This design was run with a modified .lib file in place of the original IHP SG13G2 PDK's. Gate delays, capacitances and power were changed (see the excerpt below), so these are not the results of the original IHP SG13G2. The PDK's .lef, .gds and wire RC files are unchanged.

===== src/rtl/pulse_wave_gen.sv =====
// Programmable square-wave generator: 2^D steps per period, duty and amplitude latched per period.
// Optional period marker enabled by macro PULSE_WAVE_GEN_PERIOD_MARK_EN (period_start tied 0 otherwise).
module pulse_wave_gen #(
   parameter int unsigned resolution_bits = 8,
   parameter int unsigned counter_width   = 8,
   parameter int unsigned duty_bits       = 4
) (
   input  logic                       clk,
   input  logic                       reset,
   input  logic                       enable,
   input  logic [counter_width-1:0]   frequency_control,
   input  logic [duty_bits-1:0]       duty_control,
   input  logic [resolution_bits-1:0] amplitude,
   output logic [resolution_bits-1:0] square_out,
   output logic                       period_start
);

   localparam int unsigned RW = resolution_bits;
   localparam int unsigned CW = counter_width;
   localparam int unsigned DW = duty_bits;

   localparam logic [RW-1:0] MID      = {1'b1, {(RW-1){1'b0}}};
   localparam logic [DW-1:0] STEP_MAX = '1;

   localparam logic [0:0] ST_IDLE = 1'b0;
   localparam logic [0:0] ST_RUN  = 1'b1;

   logic [0:0]    state_q,    state_d;
   logic [CW-1:0] cnt_q,      cnt_d;
   logic [DW-1:0] step_q,     step_d;
   logic [CW-1:0] freq_lat_q, freq_lat_d;
   logic [DW-1:0] duty_lat_q, duty_lat_d;
   logic [RW-1:0] amp_lat_q,  amp_lat_d;
   logic [RW-1:0] square_q,   square_d;
   logic          load_c;
   logic          run_c;

   // Half the swing above or below mid-scale; amp >> 1 keeps both within range.
   function automatic logic [RW-1:0] level(input logic hi, input logic [RW-1:0] amp);
      logic [RW-1:0] half;
      half = amp >> 1;
      return hi ? (MID + half) : (MID - half);
   endfunction

   assign run_c = !reset && enable;

   // Next-state: idle/reset/disable all park the counters and track the inputs.
   always_comb begin
      state_d    = state_q;
      cnt_d      = cnt_q;
      step_d     = step_q;
      freq_lat_d = freq_lat_q;
      duty_lat_d = duty_lat_q;
      amp_lat_d  = amp_lat_q;
      load_c     = 1'b0;

      if (!run_c || state_q == ST_IDLE) begin
         state_d = run_c ? ST_RUN : ST_IDLE;
         cnt_d   = '0;
         step_d  = '0;
         load_c  = 1'b1;
      end else if (cnt_q == freq_lat_q) begin
         cnt_d  = '0;
         step_d = step_q + DW'(1);
         load_c = (step_q == STEP_MAX);
      end else begin
         cnt_d = cnt_q + CW'(1);
      end

      if (load_c) begin
         freq_lat_d = frequency_control;
         duty_lat_d = duty_control;
         amp_lat_d  = amplitude;
      end

      // Output uses next-state step and latches so it moves on the same edge as step.
      square_d = run_c ? level(step_d < duty_lat_d, amp_lat_d) : MID;
   end

   always_ff @(posedge clk) begin
      if (reset) begin
         state_q <= ST_IDLE;
         cnt_q   <= '0;
         step_q  <= '0;
      end else begin
         state_q <= state_d;
         cnt_q   <= cnt_d;
         step_q  <= step_d;
      end
      freq_lat_q <= freq_lat_d;
      duty_lat_q <= duty_lat_d;
      amp_lat_q  <= amp_lat_d;
      square_q   <= square_d;
   end

   assign square_out = square_q;

`ifdef PULSE_WAVE_GEN_PERIOD_MARK_EN
   logic period_start_q, period_start_d;

   // Marks the first clock of a period: idle exit or the last-step wrap edge.
   always_comb begin
      period_start_d = 1'b0;
      if (run_c && (state_q == ST_IDLE || (cnt_q == freq_lat_q && step_q == STEP_MAX)))
         period_start_d = 1'b1;
   end

   always_ff @(posedge clk) begin
      if (reset) period_start_q <= 1'b0;
      else       period_start_q <= period_start_d;
   end

   assign period_start = period_start_q;
`else
   assign period_start = 1'b0;
`endif

endmodule


===== config.mk =====
export PLATFORM = ihp-sg13g2
export DESIGN_NAME = pulse_wave_gen
export DESIGN_NICKNAME = d
export VERILOG_FILES = /design/src/rtl/pulse_wave_gen.sv
export SDC_FILE = /design/constraint.sdc
export NUM_CORES = 1
export LEC_CHECK = 0
export ABC_CLOCK_PERIOD_IN_PS = 2700
export BUFFER_PORTS_ARGS = -buffer_cell sg13g2_buf_2
export CORE_ASPECT_RATIO = 1.5
export CORE_MARGIN = 20
export CORE_UTILIZATION = 25
export DETAILED_ROUTE_END_ITERATION = 12
export LIB_FILES = /design/modified/sg13g2_stdcell_typ_1p20V_25C.lib
export SYNTH_ARGS = -nofsm -noshare
export SYNTH_HDL_FRONTEND = slang
export SYNTH_SLANG_ARGS = --single-unit

===== constraint.sdc =====
create_clock -name clk -period 2.7 [get_ports clk]
set_input_delay 0.405 -clock clk [delete_from_list [all_inputs] [get_ports clk]]
set_output_delay 0.405 -clock clk [all_outputs]
set_load 0.05 [all_outputs]

===== ihp-sg13g2_excerpts/config.mk =====
# Some lines of ihp-sg13g2/config.mk
# The design's config.mk overrides what is set with ?=.
export DONT_USE_CELLS += \
sg13g2_lgcp_1 \
sg13g2_sighold \
sg13g2_slgcp_1 \
sg13g2_dfrbp_2
export IO_PLACER_V ?= Metal2
export IO_PLACER_H ?= Metal3
export CORE_MARGIN ?= 17.5
export PLACE_DENSITY ?= 0.65
export MIN_ROUTING_LAYER    ?= Metal2
export MAX_ROUTING_LAYER    ?= Metal5

===== ihp-sg13g2_excerpts/tech.lef =====
# Some lines of ihp-sg13g2/lef/sg13g2_tech.lef
LAYER Metal1
  TYPE ROUTING ;
  DIRECTION HORIZONTAL ;
  PITCH 0.42 ;
  WIDTH 0.16 ;
END Metal1
LAYER Metal2
  TYPE ROUTING ;
  DIRECTION VERTICAL ;
  PITCH 0.48 ;
  WIDTH 0.20 ;
END Metal2
LAYER Metal3
  TYPE ROUTING ;
  DIRECTION HORIZONTAL ;
  PITCH 0.42 ;
  WIDTH 0.20 ;
END Metal3
LAYER Metal4
  TYPE ROUTING ;
  DIRECTION VERTICAL ;
  PITCH 0.48 ;
  WIDTH 0.20 ;
END Metal4
LAYER Metal5
  TYPE ROUTING ;
  DIRECTION HORIZONTAL ;
  PITCH 0.42 ;
  WIDTH 0.20 ;
END Metal5
# Some lines of ihp-sg13g2/lef/sg13g2_stdcell.lef
SITE CoreSite
  CLASS CORE ;
  SIZE 0.48 BY 3.78 ;
END CoreSite

===== ihp-sg13g2_excerpts/setRC.tcl =====
# Some lines of ihp-sg13g2/setRC.tcl
# kohm/um and pF/um, for estimates until the routed wires are extracted.
set_layer_rc -layer Metal2 -resistance 2.53519E-03 -capacitance 1.69121E-04
set_layer_rc -layer Metal3 -resistance 1.54329E-03 -capacitance 1.82832E-04
set_layer_rc -layer Metal4 -resistance 6.31424E-04 -capacitance 1.66454E-04
set_layer_rc -layer Metal5 -resistance 6.84051E-04 -capacitance 8.57431E-05
set_wire_rc -signal -resistance 2.07259E-03 -capacitance 1.73072E-04
set_wire_rc -clock -resistance 2.48603E-03 -capacitance 1.44812E-04

===== ihp-sg13g2_excerpts/modified/cells.lib =====
/* Modified .lib (not the original IHP SG13G2 values) */
/* Excerpt of the modified library that the flow read. It holds, for a selection of cell families,
   the type with the most instances after synthesis of the first run. Some cells of the worst setup
   path after synthesis of the first run are included. Delay tables are given for some arcs of that
   path, cut to the rows and columns near its slews and loads. Of an arc's conditions, only those
   that set its delay on the path are kept. Further tables are examples, with their first few index
   points only. Everything else is left out. */
/* /design/modified/sg13g2_stdcell_typ_1p20V_25C.lib (modified) */
library (sg13g2_stdcell_typ_1p20V_25C) {
  delay_model : table_lookup;
  capacitive_load_unit (1,pf);
  leakage_power_unit : "1pW";
  time_unit : "1ns";
  voltage_unit : "1V";
  input_threshold_pct_fall : 50;
  input_threshold_pct_rise : 50;
  nom_voltage : 1.2;
  output_threshold_pct_fall : 50;
  output_threshold_pct_rise : 50;
  slew_lower_threshold_pct_fall : 20;
  slew_lower_threshold_pct_rise : 20;
  slew_upper_threshold_pct_fall : 80;
  slew_upper_threshold_pct_rise : 80;
  power_lut_template (POWER_7x7ds1) {
    variable_1 : input_transition_time;
    variable_2 : total_output_net_capacitance;
  }
  lu_table_template (TIMING_DELAY_7x7ds1) {
    variable_1 : input_net_transition;
    variable_2 : total_output_net_capacitance;
  }
  power_lut_template (passive_POWER_7x1ds1) {
    variable_1 : input_transition_time;
  }
  cell (sg13g2_a21oi_1) {
    area : 9.072;
    cell_leakage_power : 51.5147;
    pin (Y) {
      direction : "output";
      function : "!((A1*A2)+B1)";
      max_capacitance : 0.3;
    }
    pin (A1) {
      direction : "input";
      capacitance : 0.00313448;
    }
    pin (A2) {
      direction : "input";
      capacitance : 0.00317147;
    }
    pin (B1) {
      direction : "input";
      capacitance : 0.00299342;
    }
  }
  cell (sg13g2_a221oi_1) {
    area : 14.5152;
    pin (Y) {
      direction : "output";
      function : "!((A1*A2)+(B1*B2)+C1)";
      max_capacitance : 0.3;
      timing () {
        related_pin : "A2";
        timing_sense : negative_unate;
        timing_type : combinational;
        when : "(A1 * B1 * !B2 * !C1)";
        cell_rise (TIMING_DELAY_7x7ds1) {
          index_1 ("0.0966, 0.174");
          index_2 ("0.001, 0.0234, 0.039");
          values ( \
            "0.108688, 0.255356, 0.355685", \
            "0.123698, 0.272452, 0.372941" \
          );
        }
      }
    }
    pin (A1) {
      direction : "input";
      capacitance : 0.00308521;
    }
    pin (A2) {
      direction : "input";
      capacitance : 0.00312257;
    }
    pin (B1) {
      direction : "input";
      capacitance : 0.00304151;
    }
    pin (B2) {
      direction : "input";
      capacitance : 0.00314141;
    }
    pin (C1) {
      direction : "input";
      capacitance : 0.00297014;
    }
  }
  cell (sg13g2_and2_1) {
    area : 9.072;
    cell_leakage_power : 56.4201;
    pin (X) {
      direction : "output";
      function : "(A*B)";
      max_capacitance : 0.3;
      timing () {
        related_pin : "B";
        timing_sense : positive_unate;
        timing_type : combinational;
        cell_rise (TIMING_DELAY_7x7ds1) {
          index_1 ("0.0186, 0.0966");
          index_2 ("0.001, 0.0234");
          values ( \
            "0.0361408, 0.0712506", \
            "0.0519088, 0.0874211" \
          );
        }
      }
    }
    pin (A) {
      direction : "input";
      capacitance : 0.00259341;
    }
    pin (B) {
      direction : "input";
      capacitance : 0.00258684;
    }
  }
  cell (sg13g2_buf_1) {
    area : 7.2576;
    cell_leakage_power : 77.2219;
    pin (X) {
      direction : "output";
      function : "A";
      max_capacitance : 0.3;
    }
    pin (A) {
      direction : "input";
      capacitance : 0.00176544;
    }
  }
  cell (sg13g2_buf_2) {
    area : 9.072;
    pin (X) {
      direction : "output";
      function : "A";
      max_capacitance : 0.6;
      timing () {
        related_pin : "A";
        timing_sense : positive_unate;
        timing_type : combinational;
        cell_rise (TIMING_DELAY_7x7ds1) {
          index_1 ("0.0186, 0.0966");
          index_2 ("0.001, 0.0468, 0.078");
          values ( \
            "0.0470974, 0.10601, 0.142772", \
            "0.0785471, 0.138367, 0.17509" \
          );
        }
      }
    }
    pin (A) {
      direction : "input";
      capacitance : 0.00204302;
    }
  }
  cell (sg13g2_dfrbpq_1) {
    area : 48.9888;
    cell_leakage_power : 270.573;
    pin (Q) {
      direction : "output";
      function : "IQ";
      max_capacitance : 0.3;
      timing () {
        related_pin : "CLK";
        timing_sense : non_unate;
        timing_type : rising_edge;
        cell_rise (TIMING_DELAY_7x7ds1) {
          index_1 ("0.0186, 0.0966");
          index_2 ("0.001, 0.0234");
          values ( \
            "0.0844085, 0.11964", \
            "0.104697, 0.140239" \
          );
        }
      }
    }
    pin (CLK) {
      direction : "input";
      capacitance : 0.00210496;
      internal_power () {
        rise_power (passive_POWER_7x1ds1) {
          index_1 ("0.0186, 0.0966");
          values ( \
            "0.0121515, 0.0117266" \
          );
        }
      }
    }
    pin (D) {
      direction : "input";
      capacitance : 0.00107891;
    }
    pin (RESET_B) {
      direction : "input";
      capacitance : 0.00386586;
    }
    ff (IQ,IQN) {
      clear : "RESET_B'";
      clocked_on : "CLK";
      next_state : "D";
    }
  }
  cell (sg13g2_inv_1) {
    area : 5.4432;
    cell_leakage_power : 25.2013;
    pin (Y) {
      direction : "output";
      function : "!(A)";
      max_capacitance : 0.3;
      timing () {
        related_pin : "A";
        timing_sense : negative_unate;
        timing_type : combinational;
        cell_rise (TIMING_DELAY_7x7ds1) {
          index_1 ("0.0186, 0.0966");
          index_2 ("0.001, 0.0234");
          values ( \
            "0.0119275, 0.0492402", \
            "0.0231034, 0.0738798" \
          );
        }
      }
    }
    pin (A) {
      direction : "input";
      capacitance : 0.00266673;
    }
  }
  cell (sg13g2_mux2_1) {
    area : 18.144;
    cell_leakage_power : 140.413;
    pin (X) {
      direction : "output";
      function : "(!S*A0)+(S*A1)";
      max_capacitance : 0.3;
      timing () {
        related_pin : "S";
        timing_sense : negative_unate;
        timing_type : combinational;
        when : "(A0 * !A1)";
        cell_fall (TIMING_DELAY_7x7ds1) {
          index_1 ("0.0186, 0.0966");
          index_2 ("0.001, 0.0234");
          values ( \
            "0.0831642, 0.12281", \
            "0.103195, 0.142798" \
          );
        }
      }
      internal_power () {
        related_pin : "S";
        rise_power (POWER_7x7ds1) {
          index_1 ("0.0186, 0.0966, 0.174");
          index_2 ("0.001, 0.0234, 0.039");
          values ( \
            "0.0114367, 0.0119163, 0.0119509", \
            "0.0113216, 0.0117769, 0.0118505", \
            "0.0112823, 0.0116484, 0.011726" \
          );
        }
      }
    }
    pin (A0) {
      direction : "input";
      capacitance : 0.00258591;
    }
    pin (A1) {
      direction : "input";
      capacitance : 0.00268269;
    }
    pin (S) {
      direction : "input";
      capacitance : 0.00469679;
    }
  }
  cell (sg13g2_nand2_1) {
    area : 7.2576;
    cell_leakage_power : 40.6228;
    pin (Y) {
      direction : "output";
      function : "!(A*B)";
      max_capacitance : 0.3;
      timing () {
        related_pin : "A";
        timing_sense : negative_unate;
        timing_type : combinational;
        cell_fall (TIMING_DELAY_7x7ds1) {
          index_1 ("0.0186, 0.0966");
          index_2 ("0.0234, 0.039, 0.0648");
          values ( \
            "0.0794509, 0.120245, 0.187603", \
            "0.105983, 0.147313, 0.214774" \
          );
        }
      }
    }
    pin (A) {
      direction : "input";
      capacitance : 0.00294365;
    }
    pin (B) {
      direction : "input";
      capacitance : 0.00303768;
    }
  }
  cell (sg13g2_nor2_1) {
    area : 7.2576;
    cell_leakage_power : 53.071;
    pin (Y) {
      direction : "output";
      function : "!(A+B)";
      max_capacitance : 0.3;
      internal_power () {
        related_pin : "B";
        rise_power (POWER_7x7ds1) {
          index_1 ("0.0186, 0.0966");
          index_2 ("0.001, 0.0234, 0.039");
          values ( \
            "0.00143851, 0.00170757, 0.00170918", \
            "0.00138479, 0.00154445, 0.00156732" \
          );
        }
      }
    }
    pin (A) {
      direction : "input";
      capacitance : 0.00273661;
    }
    pin (B) {
      direction : "input";
      capacitance : 0.00262715;
    }
  }
  cell (sg13g2_nor4_2) {
    area : 21.7728;
    pin (Y) {
      direction : "output";
      function : "!(A+B+C+D)";
      max_capacitance : 0.6;
      timing () {
        related_pin : "C";
        timing_sense : negative_unate;
        timing_type : combinational;
        cell_fall (TIMING_DELAY_7x7ds1) {
          index_1 ("0.0966, 0.174");
          index_2 ("0.001, 0.0468, 0.078");
          values ( \
            "0.0439911, 0.0993923, 0.12834", \
            "0.0565764, 0.127715, 0.16123" \
          );
        }
      }
    }
    pin (A) {
      direction : "input";
      capacitance : 0.00518299;
    }
    pin (B) {
      direction : "input";
      capacitance : 0.00514544;
    }
    pin (C) {
      direction : "input";
      capacitance : 0.00510485;
    }
    pin (D) {
      direction : "input";
      capacitance : 0.00498057;
    }
  }
  cell (sg13g2_o21ai_1) {
    area : 9.072;
    cell_leakage_power : 53.1888;
    pin (Y) {
      direction : "output";
      function : "!((A1+A2)*B1)";
      max_capacitance : 0.3;
      timing () {
        related_pin : "A2";
        timing_sense : negative_unate;
        timing_type : combinational;
        cell_rise (TIMING_DELAY_7x7ds1) {
          index_1 ("0.0186, 0.0966");
          index_2 ("0.001, 0.0234, 0.039");
          values ( \
            "0.0479567, 0.177418, 0.265464", \
            "0.0720759, 0.206633, 0.294967" \
          );
        }
      }
    }
    pin (A1) {
      direction : "input";
      capacitance : 0.00266352;
    }
    pin (A2) {
      direction : "input";
      capacitance : 0.00263907;
    }
    pin (B1) {
      direction : "input";
      capacitance : 0.00253561;
    }
  }
  cell (sg13g2_or2_1) {
    area : 9.072;
    cell_leakage_power : 94.2139;
    pin (X) {
      direction : "output";
      function : "(A+B)";
      max_capacitance : 0.3;
      timing () {
        related_pin : "A";
        timing_sense : positive_unate;
        timing_type : combinational;
        cell_rise (TIMING_DELAY_7x7ds1) {
          index_1 ("0.0186, 0.0966");
          index_2 ("0.001, 0.0234");
          values ( \
            "0.0383294, 0.0831919", \
            "0.0636007, 0.108819" \
          );
        }
      }
    }
    pin (A) {
      direction : "input";
      capacitance : 0.0021725;
    }
    pin (B) {
      direction : "input";
      capacitance : 0.00202147;
    }
  }
  cell (sg13g2_tiehi) {
    area : 7.2576;
    cell_leakage_power : 29.033;
    pin (L_HI) {
      direction : "output";
      function : "1";
    }
  }
  cell (sg13g2_xnor2_1) {
    area : 14.5152;
    cell_leakage_power : 95.4358;
    pin (Y) {
      direction : "output";
      function : "!(A^B)";
      max_capacitance : 0.3;
      timing () {
        related_pin : "A";
        timing_sense : non_unate;
        timing_type : combinational;
        cell_rise (TIMING_DELAY_7x7ds1) {
          index_1 ("0.0186, 0.0966");
          index_2 ("0.001, 0.0234, 0.039");
          values ( \
            "0.0500444, 0.171502, 0.254239", \
            "0.0753828, 0.201096, 0.284169" \
          );
        }
      }
    }
    pin (A) {
      direction : "input";
      capacitance : 0.0062964;
    }
    pin (B) {
      direction : "input";
      capacitance : 0.00569891;
    }
  }
}

# results with the modified .lib
; ---- Cells and area after synthesis of the first run, for the excerpt's cell types
[synth_cell_usage]
columns = lib_cell, count, area_um2
row1 = dfrbpq_1, 40, 1959.6
row2 = nor2_1, 26, 188.7
row3 = mux2_1, 24, 435.5
row4 = o21ai_1, 16, 145.2
row5 = xnor2_1, 13, 188.7
row6 = and2_1, 10, 90.7
row7 = nand2_1, 10, 72.6
row8 = inv_1, 7, 38.1
row9 = buf_1, 6, 43.5
row10 = a21oi_1, 5, 45.4
row11 = nor4_2, 2, 43.5
row12 = or2_1, 2, 18.1
row13 = a221oi_1, 1, 14.5
row14 = buf_2, 1, 9.1
row15 = tiehi, 1, 7.3
row16 = types not in the excerpt (11), 42, 466.1
row17 = all cells, 206, 3766.5

; ---- Cell delays on the worst setup path before layout of the first run
; No wires, ideal clock.
[synth_path_start]
kind = in2reg
port_arrival_ns = 0.4050
[synth_path_arcs]
columns = lib_cell, arc, edges, in_slew_ns, fanout, load_pF, cell_delay_ns, t_out_ns
row1 = nand2b_1, A_N->Y, fall->fall, 0.0000, 7, 0.0192, 0.0850, 0.4900
row2 = inv_1, A->Y, fall->rise, 0.0774, 4, 0.0108, 0.0411, 0.5311
row3 = and2_1, B->X, rise->rise, 0.0356, 2, 0.0047, 0.0454, 0.5765
row4 = buf_2, A->X, rise->rise, 0.0171, 10, 0.0305, 0.0844, 0.6609
row5 = nand2_1, A->Y, rise->fall, 0.0608, 7, 0.0281, 0.1061, 0.7671
row6 = a221oi_1, A2->Y, fall->rise, 0.1077, 1, 0.0051, 0.1379, 0.9050
row7 = nor4_2, C->Y, rise->fall, 0.0985, 7, 0.0175, 0.0644, 0.9694
row8 = o21ai_1, A2->Y, fall->rise, 0.0430, 1, 0.0047, 0.0774, 1.0468
row9 = mux2_1, S->X, rise->fall, 0.0708, 1, 0.0011, 0.0967, 1.1435
[synth_capture]
t_arrival_ns = 1.1435
required_ns = 2.6368
path_slack_ns = 1.4934

# results with the modified .lib
==> qor.yml, run 1 <==
r2r_cells: 8
totalWireLength_um: 6290
worstPathMaxFanout: 7
insertion_delay_ps: 130
seq_area_frac_synth_pct: 52.0
die_area_um2: 26700
start_util_pct: 25.6
setup_viol: 0
drv_slew: 0
clkTransAtPathRegs_ps: 20
die_w_um: 140
leakage_nw: 333
clock_skew_ps: 0.899
wl_metal4_um: 268
cts_tree: "built"
grt_max_degree: 9
yosysWarnings: 1
seq_area_um2: 1960
min_path_type: "flip-flop to flip-flop"
clkSinkCount: 40
final_cell_area_um2: 4490
cp.required_ps: 2770
placed_area_um2: 4280
worst_pin_slew_ps: 335
status: "complete, no violations"
p_per_area_nw_per_um2: 282
drive_above_1_share_pct: 14.6
ant_nets: 0
fillers: 986
hold_slack_ps: 156
synth_area_per_cell_um2: 18.3
htree_levels: 3
maxSlewHeadroom_pct: 86.6
min_path_cells: 2
cts_resized: 0
most-common-layout-cells: "dfrbpq_1, tiehi, buf_2, nor2_1, mux2_1"
rsz0062_at_grt: "false"
vias_per_cell: 5.63
taps: 0
num-nets-final: 306
min_period_ps: 1450
vdd_drop_max_mv: 1.92
hold_buffers: 0
hold_start: "duty_lat_q[1]"
rr_startpoint: "cnt_q[4]"
place_congestion: 0.483
multi_input_area_um2: 1680
drt_pre_antenna_iters: 4
drtIter0Drc: 64
metal3WireLength_um: 2530
syn_inst: 206
drc: 0
ys_ff_latch: 40
metal2_length_um: 3450
antenna_found_initial: 0
numCtsBuffers: 9
crit_path_start_kind: "input pin"
postCtsSetupBuffers: 0
rows: 39
period_share_pct: 53.5
criticalPathCategory: "input pin to flip-flop"
gr-total-overflow: 0
setup_tns_ps: 0
fp.coreArea_um2: 14700
syn_to_final_growth_pct: 19.3
crit_start: "reset"
netlist_area_um2: 3770
grt_pass1_vias: 1603
grt_pass1_wl_um: 10000
num_antenna_cells: 0
ioPinCount: 32
fmax_mhz: 692
min_to: "duty_lat_q[1]"
reg2reg_to: "square_out[2]"
fanout_violations: 0
cp-end-kind: "flip-flop"
wire_per_inst_um: 22.4
report.final.hold_viol_count: 0
clockRootBuffer: "buf_8"
max_cap_violations: 0
final_util_pct: 30.5
synthDistinctLibCells: 26
regToRegSetupSlack_ps: 1340
synth-main-ff-cell: "dfrbpq_1"
critPathArrivalTime_ps: 1510
die_h_um: 190
dpl.hpwl_um: 4990
grt_usage_pct: 3.46
cts_buffer_depth: 2
vias: 1581
io_buffers: 29
[layout make-up]
class                   instances  area share [%]
flip-flops and latches         40            43.6
multi-input cells             149            37.4
repair buffers                 35            6.83
tie cells                      41            6.62
clock buffers                   9            4.73
inverters                       7           0.848
[synth_stat cells (2+ instances only)]
cell,number,area [um2]
mux2_1,24,435
and2_1,10,90.7
nor2_1,26,189
nor4_2,2,43.5
nand3_1,6,54.4
nand4_1,7,76.2
xnor2_1,13,189
buf_1,6,43.5
and4_1,3,43.5
a21oi_1,5,45.4
inv_1,7,38.1
xor2_1,4,58.1
dfrbpq_1,40,1960
nand2b_1,3,27.2
nand2_1,10,72.6
o21ai_1,16,145
a22oi_1,4,43.4
or2_1,2,18.1
nor4_1,4,43.5
nor3_1,8,72.6
[per-layer routing]
| metal | track usage [%] | vias to the layer above | share of wire [%] |
|---|---|---|---|
| Metal1 | - | 860 | - |
| Metal2 | 9.12 | 678 | 55 |
| Metal3 | 5.20 | 40 | 40 |
| Metal4 | 0 | 3 | 4.3 |
| Metal5 | 0 | - | 0.73 |
[state kept, by name, indices dropped and copies added, names as in the netlist]
signal,flops
cnt_q,8
freq_lat_q,8
square_out,8
amp_lat_q,7
duty_lat_q,4
step_q,4
state_q,1
[how the worst max path moves through the flow]
stage                                to  cells past startpoint  slack (ps)
final                     square_out[2]                     11        1250
after CTS                 square_out[2]                     11        1250
after global placement    square_out[2]                     11        1130
after global routing      square_out[2]                     11        1140
after detailed placement  square_out[2]                     11        1120
after floorplan           square_out[1]                      9        1490
[logic make-up after synthesis]
group / count (synthesis) / synth area share, %
xor+xnor: 17 / 6.55
mux: 24 / 11.6
other cells: 2 / 0.385
buf+inv: 15 / 3.03
simple gates: 82 / 19.8
compound gates: 26 / 6.60
flops: 40 / 52.0
[critical path, stage by stage]
cell	delay (ps)
buf_2	50
nand2b_1	140
inv_1	90
nand2_1	70
buf_1	120
nor2_1	60
mux2_1	80
a22oi_1	50
o21ai_1	230
o21ai_1	130
mux2_1	90
[through the flow]
| step | total power, W | worst slack, ps | cells |
|---|---|---|---|
| floorplan | 0.000965 | 1490 | 245 |
| global placement | 0.000986 | 1130 | 272 |
| detailed placement | 0.000987 | 1120 | 272 |
| CTS | 0.00128 | 1250 | 281 |
| global route | 0.00131 | 1140 | 281 |
| finish | 0.00126 | 1250 | 281 |
[where the power goes]
part | switching, W | internal (W)
registers | 0.00000813 | 0.000901
logic | 0.0000421 | 0.0000307
clock network | 0.000121 | 0.000161
Power figures use the tool's default switching activity.
==> inputs of run 2 (changes only) <==
--- a/config.mk
+++ b/config.mk
@@ -5,7 +5,7 @@
 export SDC_FILE = /design/constraint.sdc
 export NUM_CORES = 1
 export LEC_CHECK = 0
-export ABC_CLOCK_PERIOD_IN_PS = 2700
+export ABC_CLOCK_PERIOD_IN_PS = 1400
 export BUFFER_PORTS_ARGS = -buffer_cell sg13g2_buf_2
 export CORE_ASPECT_RATIO = 1.5
 export CORE_MARGIN = 20
==> constraint.sdc (replaced) <==
create_clock -name clk -period 1.4 [get_ports clk]
set_input_delay 0.21 -clock clk [delete_from_list [all_inputs] [get_ports clk]]
set_output_delay 0.21 -clock clk [all_outputs]
set_load 0.05 [all_outputs]
# results with the modified .lib
==> run 2 against run 1 <==
Count of clock-buffer cells in the layout stayed put; design area up 1.5%; register-to-register slack worse by 1200 ps; clock skew rose by 0.70 ps; worst hold slack better by 1.9 ps; core utilization rose by 0.46 points; via count up 1.1%.
==> qor.yml, run 2 (synthesized netlist as in run 1, its figures left out) <==
status: "complete, no violations"  # unchanged
grt_usage_pct: 3.44  # was 3.46%
worst_pin_slew_ps: 315  # was 335 ps
drt_pre_antenna_iters: 4  # unchanged
clkTransAtPathRegs_ps: 20  # about the same
rows: 39  # unchanged
start_util_pct: 25.6  # unchanged
min_path_type: "flip-flop to flip-flop"  # unchanged
clkSinkCount: 40  # unchanged
grt_pass1_wl_um: 10000  # about the same
wire_per_inst_um: 22.1  # was 22.4 um
p_per_area_nw_per_um2: 536  # was 282 nW/um2
vdd_drop_max_mv: 3.08  # was 1.92 mV
dpl.hpwl_um: 5140  # was 4990 um
r2r_cells: 10  # was 8
fp.coreArea_um2: 14700  # unchanged
slowest_stage: "nand4_1"  # was o21ai_1
dp_slack_ps: 92.4  # was 1120 ps
min_path_cells: 2  # unchanged
fin_cells: 289  # was 281
place_congestion: 0.483  # about the same
ioPinCount: 32  # unchanged
critPathBufInv: 2  # was 3
critPathArrivalTime_ps: 1340  # was 1510 ps
ant_nets: 0  # unchanged
die_h_um: 190  # unchanged
io_buffers: 29  # unchanged
worst_slack_ps: 126  # was 1250 ps
numCtsBuffers: 9  # unchanged
fmax_mhz: 785
cp.required_ps: 1470  # was 2770 ps
hold_buffers: 0  # unchanged
drtIter0Drc: 100  # was 64
crit_family: "simple AND/OR/NAND/NOR gates"  # was compound AO/OA/AOI/OAI gates
totalWireLength_um: 6380  # was 6290 um
vias_per_cell: 5.53  # was 5.63
grt_pass1_vias: 1596  # was 1,603
cts_buffer_depth: 2  # unchanged
final_cell_area_um2: 4560  # was 4490 um2
num_antenna_cells: 0  # unchanged
worstPathMaxFanout: 7  # unchanged
insertion_delay_ps: 130  # about the same
grt_max_degree: 9  # unchanged
taps: 0  # unchanged
metal3WireLength_um: 2440  # was 2530 um
vias: 1599  # was 1,581
cts_resized: 0  # unchanged
criticalPathCategory: "flip-flop to flip-flop"  # was input pin to flip-flop
drive_above_1_share_pct: 15.9  # was 14.6%
crit_path_start_kind: "flip-flop"  # was input pin
drc: 0  # unchanged
report.final.hold_viol_count: 0  # unchanged
postCtsSetupBuffers: 0  # unchanged
rsz0062_at_grt: "false"  # unchanged
min_period_ps: 1270
slowest_delay_ps: 200  # was 230 ps
fillers: 987  # was 986
syn_to_final_growth_pct: 21.1  # was 19.3%
period_share_pct: 91.0
gr-total-overflow: 0  # unchanged
cts_tree: "built"  # unchanged
hold_slack_ps: 158  # was 156 ps
clock_skew_ps: 1.60  # was 0.899 ps
metal2_length_um: 3590  # was 3450 um
die_area_um2: 26700  # unchanged
htree_levels: 3  # unchanged
cp-end-kind: "flip-flop"  # unchanged
setup_tns_ps: 0  # unchanged
path_cells: "xnor2_1 -> nand4_1 -> nor4_2 -> xnor2_1 -> buf_2 -> a22oi_1 -> o21ai_1 -> buf_1 -> o21ai_1 -> mux2_1"  # was buf_2 -> nand2b_1 -> inv_1 -> nand2_1 -> buf_1 -> nor2_1 -> mux2_1 -> a22oi_1 -> o21ai_1 -> o21ai_1 -> mux2_1
setup_viol: 0  # unchanged
num-nets-final: 314  # was 306
drv_slew: 0  # unchanged
antenna_found_initial: 0  # unchanged
die_w_um: 140  # unchanged
cp.depth: 10  # was 11
wl_metal4_um: 360  # was 268 um
max_cap_violations: 0  # unchanged
clockRootBuffer: "buf_8"  # unchanged
dp.cells: 278  # was 272
fanout_violations: 0  # unchanged
placed_area_um2: 4330  # was 4280 um2
most-common-layout-cells: "dfrbpq_1, tiehi, buf_2, nor2_1, mux2_1"  # unchanged
leakage_nw: 330  # was 333 nW
maxSlewHeadroom_pct: 87.4  # was 86.6%
## run 2: cell count changes in the layout (fill, tap and decap cells not counted), sizes merged
cell  delta
buf      +8
## run 2: power breakdown
group,total [W],internal (W),switching [W]
Clock,0.000546,0.000311,0.000235
Combinational,0.000142,0.0000607,0.0000810
Sequential,0.00175,0.00174,0.0000162
## run 2: metrics by stage
step | total power [W] | util, %
floorplan | 0.00186 | -
global placement | 0.00190 | 29.4
detailed placement | 0.00191 | 29.4
CTS | 0.00247 | 30.9
global route | 0.00252 | 31.0
finish | 0.00244 | 31.0
## run 2: cell type report
class,count,area (um2),share of cell area [%]
multi-input cells,149,1680,36.8
repair buffers,43,374,8.20
flip-flops and latches,40,1960,43.0
clock buffers,9,212,4.66
inverters,7,38.1,0.836
tie cells,41,298,6.53
## run 2: per-layer routing
layer,GRT usage [%],up-vias,part of all wire (%)
Metal5,0,-,0
Metal4,0.122,0,5.6
Metal3,4.78,68,38
Metal2,9.45,654,56
Metal1,-,877,-
## run 2: path summary, 6_finish.rpt
kind                         to  slack, ps     startpoint
setup / recovery  square_out[3]        130       cnt_q[5]
hold / removal    duty_lat_q[1]        160  duty_lat_q[1]
setup reg to reg  square_out[3]        130       cnt_q[5]
hold reg to reg   duty_lat_q[1]        160  duty_lat_q[1]
## run 2: worst min-delay path, stage by stage, from the launching register on
cell,delay [ps]
dfrbpq_1,90
nand3_1,30
nand2_1,20
==> inputs of run 3 (changes only) <==
--- a/config.mk
+++ b/config.mk
@@ -5,6 +5,7 @@
 export SDC_FILE = /design/constraint.sdc
 export NUM_CORES = 1
 export LEC_CHECK = 0
+export ABC_AREA = 1
 export ABC_CLOCK_PERIOD_IN_PS = 1400
 export BUFFER_PORTS_ARGS = -buffer_cell sg13g2_buf_2
 export CORE_ASPECT_RATIO = 1.5
# results with the modified .lib
==> run 3 against run 2 <==
Cell count grew 22%; critical path type unchanged; largest cell class unchanged; non-clock buffer count shrank 5; critical path depth grew 5; flip-flop and latch count is the same; synthesized cell count grew 33%.
==> qor.yml, run 3 <==
io_buffers: 29  # unchanged
p_per_area_nw_per_um2: 532  # was 536 nW/um2
grt_pass1_wl_um: 9820  # was 10,000 um
netlist_area_um2: 3910  # was 3770 um2
leakage_nw: 333  # was 330 nW
synth_top_area_share_pct: 50.1  # was 52.0%
ys_ff_latch: 40  # unchanged
min_path_type: "flip-flop to flip-flop"  # unchanged
setup_viol: 0  # unchanged
synth_most_common_cell: "nand2_1"  # was dfrbpq_1
num-nets-final: 377  # was 314
worst_pin_slew_ps: 214  # was 315 ps
vdd_drop_max_mv: 6.43  # was 3.08 mV
clockRootBuffer: "buf_8"  # unchanged
cts_tree: "built"  # unchanged
slowest_delay_ps: 210  # was 200 ps
drive_above_1_share_pct: 23.3  # was 15.9%
wire_per_inst_um: 17.2  # was 22.1 um
yosysWarnings: 1  # unchanged
path_cells: "nand2b_1 -> nand2_1 -> nand2_1 -> nor2_2 -> and3_2 -> nand3_1 -> nand2_1 -> nand2_2 -> buf_1 -> o21ai_1 -> nand4_1 -> nand2_1 -> nand2_1 -> inv_1 -> nor2_2"  # was xnor2_1 -> nand4_1 -> nor4_2 -> xnor2_1 -> buf_2 -> a22oi_1 -> o21ai_1 -> buf_1 -> o21ai_1 -> mux2_1
slowest_stage: "o21ai_1"  # was nand4_1
crit_path_start_kind: "flip-flop"  # unchanged
criticalPathCategory: "flip-flop to flip-flop"  # unchanged
synth_top_area_cell: "dfrbpq_1"  # unchanged
clkSinkCount: 40  # unchanged
yosys-top-cells-area: "dfrbpq_1, nand2_1, nand3_1, inv_1, nand2_2"  # was dfrbpq_1, mux2_1, nor2_1, xnor2_1, o21ai_1
htree_levels: 3  # unchanged
final_util_pct: 30.9  # was 31.0%
synth_common_cells: "nand2_1, inv_1, dfrbpq_1"  # was dfrbpq_1, nor2_1, mux2_1
most-common-layout-cells: "nand2_1, inv_1, dfrbpq_1, tiehi, buf_2"  # was dfrbpq_1, tiehi, buf_2, nor2_1, mux2_1
clkTransAtPathRegs_ps: 20  # about the same
grt_usage_pct: 3.30  # was 3.44%
wl_metal4_um: 35  # was 360 um
min_path_cells: 2  # unchanged
fillers: 1041  # was 987
layout_commonest_cell: "nand2_1"
rows: 39  # unchanged
synth_area_per_cell_um2: 14.3  # was 18.3 um2
syn_inst: 273  # was 206
rsz0062_at_grt: "false"  # unchanged
drc: 0  # unchanged
grt_pass1_vias: 1726  # was 1,596
die_w_um: 142  # was 140 um
dpl.hpwl_um: 4930  # was 5140 um
cts_resized: 0  # unchanged
synth-main-ff-cell: "dfrbpq_1"  # unchanged
drv_slew: 0  # unchanged
period_share_pct: 80.8  # was 91.0%
num_antenna_cells: 0  # unchanged
gr-total-overflow: 0  # unchanged
report.final.hold_viol_count: 0  # unchanged
cp-end-kind: "flip-flop"  # unchanged
vias_per_cell: 4.64  # was 5.53
grt_max_degree: 9  # unchanged
numCtsBuffers: 9  # unchanged
die_h_um: 193  # was 190 um
fanout_violations: 0  # unchanged
critPathArrivalTime_ps: 1200  # was 1340 ps
syn_to_final_growth_pct: 18.5  # was 21.1%
metal2_length_um: 3670  # was 3590 um
antenna_found_initial: 0  # unchanged
start_util_pct: 26.1  # was 25.6%
cts_buffer_depth: 2  # unchanged
worstPathMaxFanout: 8  # was 7
fp.coreArea_um2: 15000  # was 14,700 um2
seq_area_um2: 1960  # unchanged
vias: 1633  # was 1,599
multi_input_area_um2: 1500  # was 1680 um2
synthDistinctLibCells: 24  # was 26
insertion_delay_ps: 130  # about the same
die_area_um2: 27500  # was 26,700 um2
drt_pre_antenna_iters: 4  # unchanged
r2r_cells: 15  # was 10
postCtsSetupBuffers: 0  # unchanged
min_period_ps: 1130  # was 1270 ps
maxSlewHeadroom_pct: 91.5  # was 87.4%
max_cap_violations: 0  # unchanged
crit_path_frequent_cell: "nand2_1"
ant_nets: 0  # unchanged
metal3WireLength_um: 2360  # was 2440 um
setup_tns_ps: 0  # unchanged
status: "complete, no violations"  # unchanged
cp.required_ps: 1470  # about the same
clock_skew_ps: 2.00  # was 1.60 ps
place_congestion: 0.503  # was 0.483
hold_buffers: 0  # unchanged
totalWireLength_um: 6060  # was 6380 um
seq_area_frac_synth_pct: 50.1  # was 52.0%
taps: 0  # unchanged
ioPinCount: 32  # unchanged
fmax_mhz: 884  # was 785 MHz
drtIter0Drc: 52  # was 100
-- run 3: changes by cell type in the layout (fill, tap and decap cells not counted), moves of 18 or more --
| cell | previous run | this run |
|---|---|---|
| nand2_2 | 0 | 18 |
| nor2_1 | 26 | 7 |
| nand3_1 | 6 | 26 |
| inv_1 | 7 | 43 |
| nand2_1 | 10 | 68 |
| mux2_1 | 24 | 4 |
-- run 3: kinds of logic after synthesis --
kind of cell    Yosys count  synth area share (%)
simple gates            154                  34.1
flops                    40                  50.1
compound gates           10                  2.32
mux                       4                  1.85
other cells               2                 0.371
buf+inv                  63                  11.3
-- run 3: per-layer routing --
layer,GRT usage [%],part of all wire [%],vias up
Metal1,-,-,969
Metal2,8.54,61,656
Metal3,5.06,39,8
Metal4,0,0.58,0
Metal5,0,0,-
-- run 3: stage by stage --
step	power, W	instance area [um2]	hold WS, ps	std cells	setup slack [ps]
finish	0.00247	4640	163	352	268
global route	0.00256	4640	180	352	108
CTS	0.00250	4640	165	352	265
detailed placement	0.00193	4430	161	343	240
global placement	0.00192	4430	156	343	244
floorplan	0.00189	4200	152	312	393
-- run 3: path summary, 6_finish.rpt --
kind                      start             to  slack (ps)
setup / recovery  freq_lat_q[5]  square_out[6]         270
hold / removal         cnt_q[7]       cnt_q[7]         160
setup reg to reg  freq_lat_q[5]  square_out[6]         270
hold reg to reg        cnt_q[7]       cnt_q[7]         160
-- run 3: report_power, final --
group | switching [W] | internal [W]
Sequential | 0.0000117 | 0.00174
Combinational | 0.000103 | 0.0000578
Clock | 0.000240 | 0.000311
Total | 0.000354 | 0.00211
-- run 3: cell type report --
class | count | area share (%)
Multi-Input combinational cell | 168 | 32.3
Inverter | 56 | 7.32
Clock buffer | 9 | 4.58
Sequential cell | 40 | 42.3
Timing Repair Buffer | 38 | 7.16
Tie cell | 41 | 6.42
-- run 3: critical path, delay by kind of cell, from the launching register on --
family / cells / cell delay (ps)
flip-flops: 1 / 100
AND/OR/NAND/NOR: 12 / 630
AO/OA/AOI/OAI: 1 / 210
buffers and inverters: 2 / 130
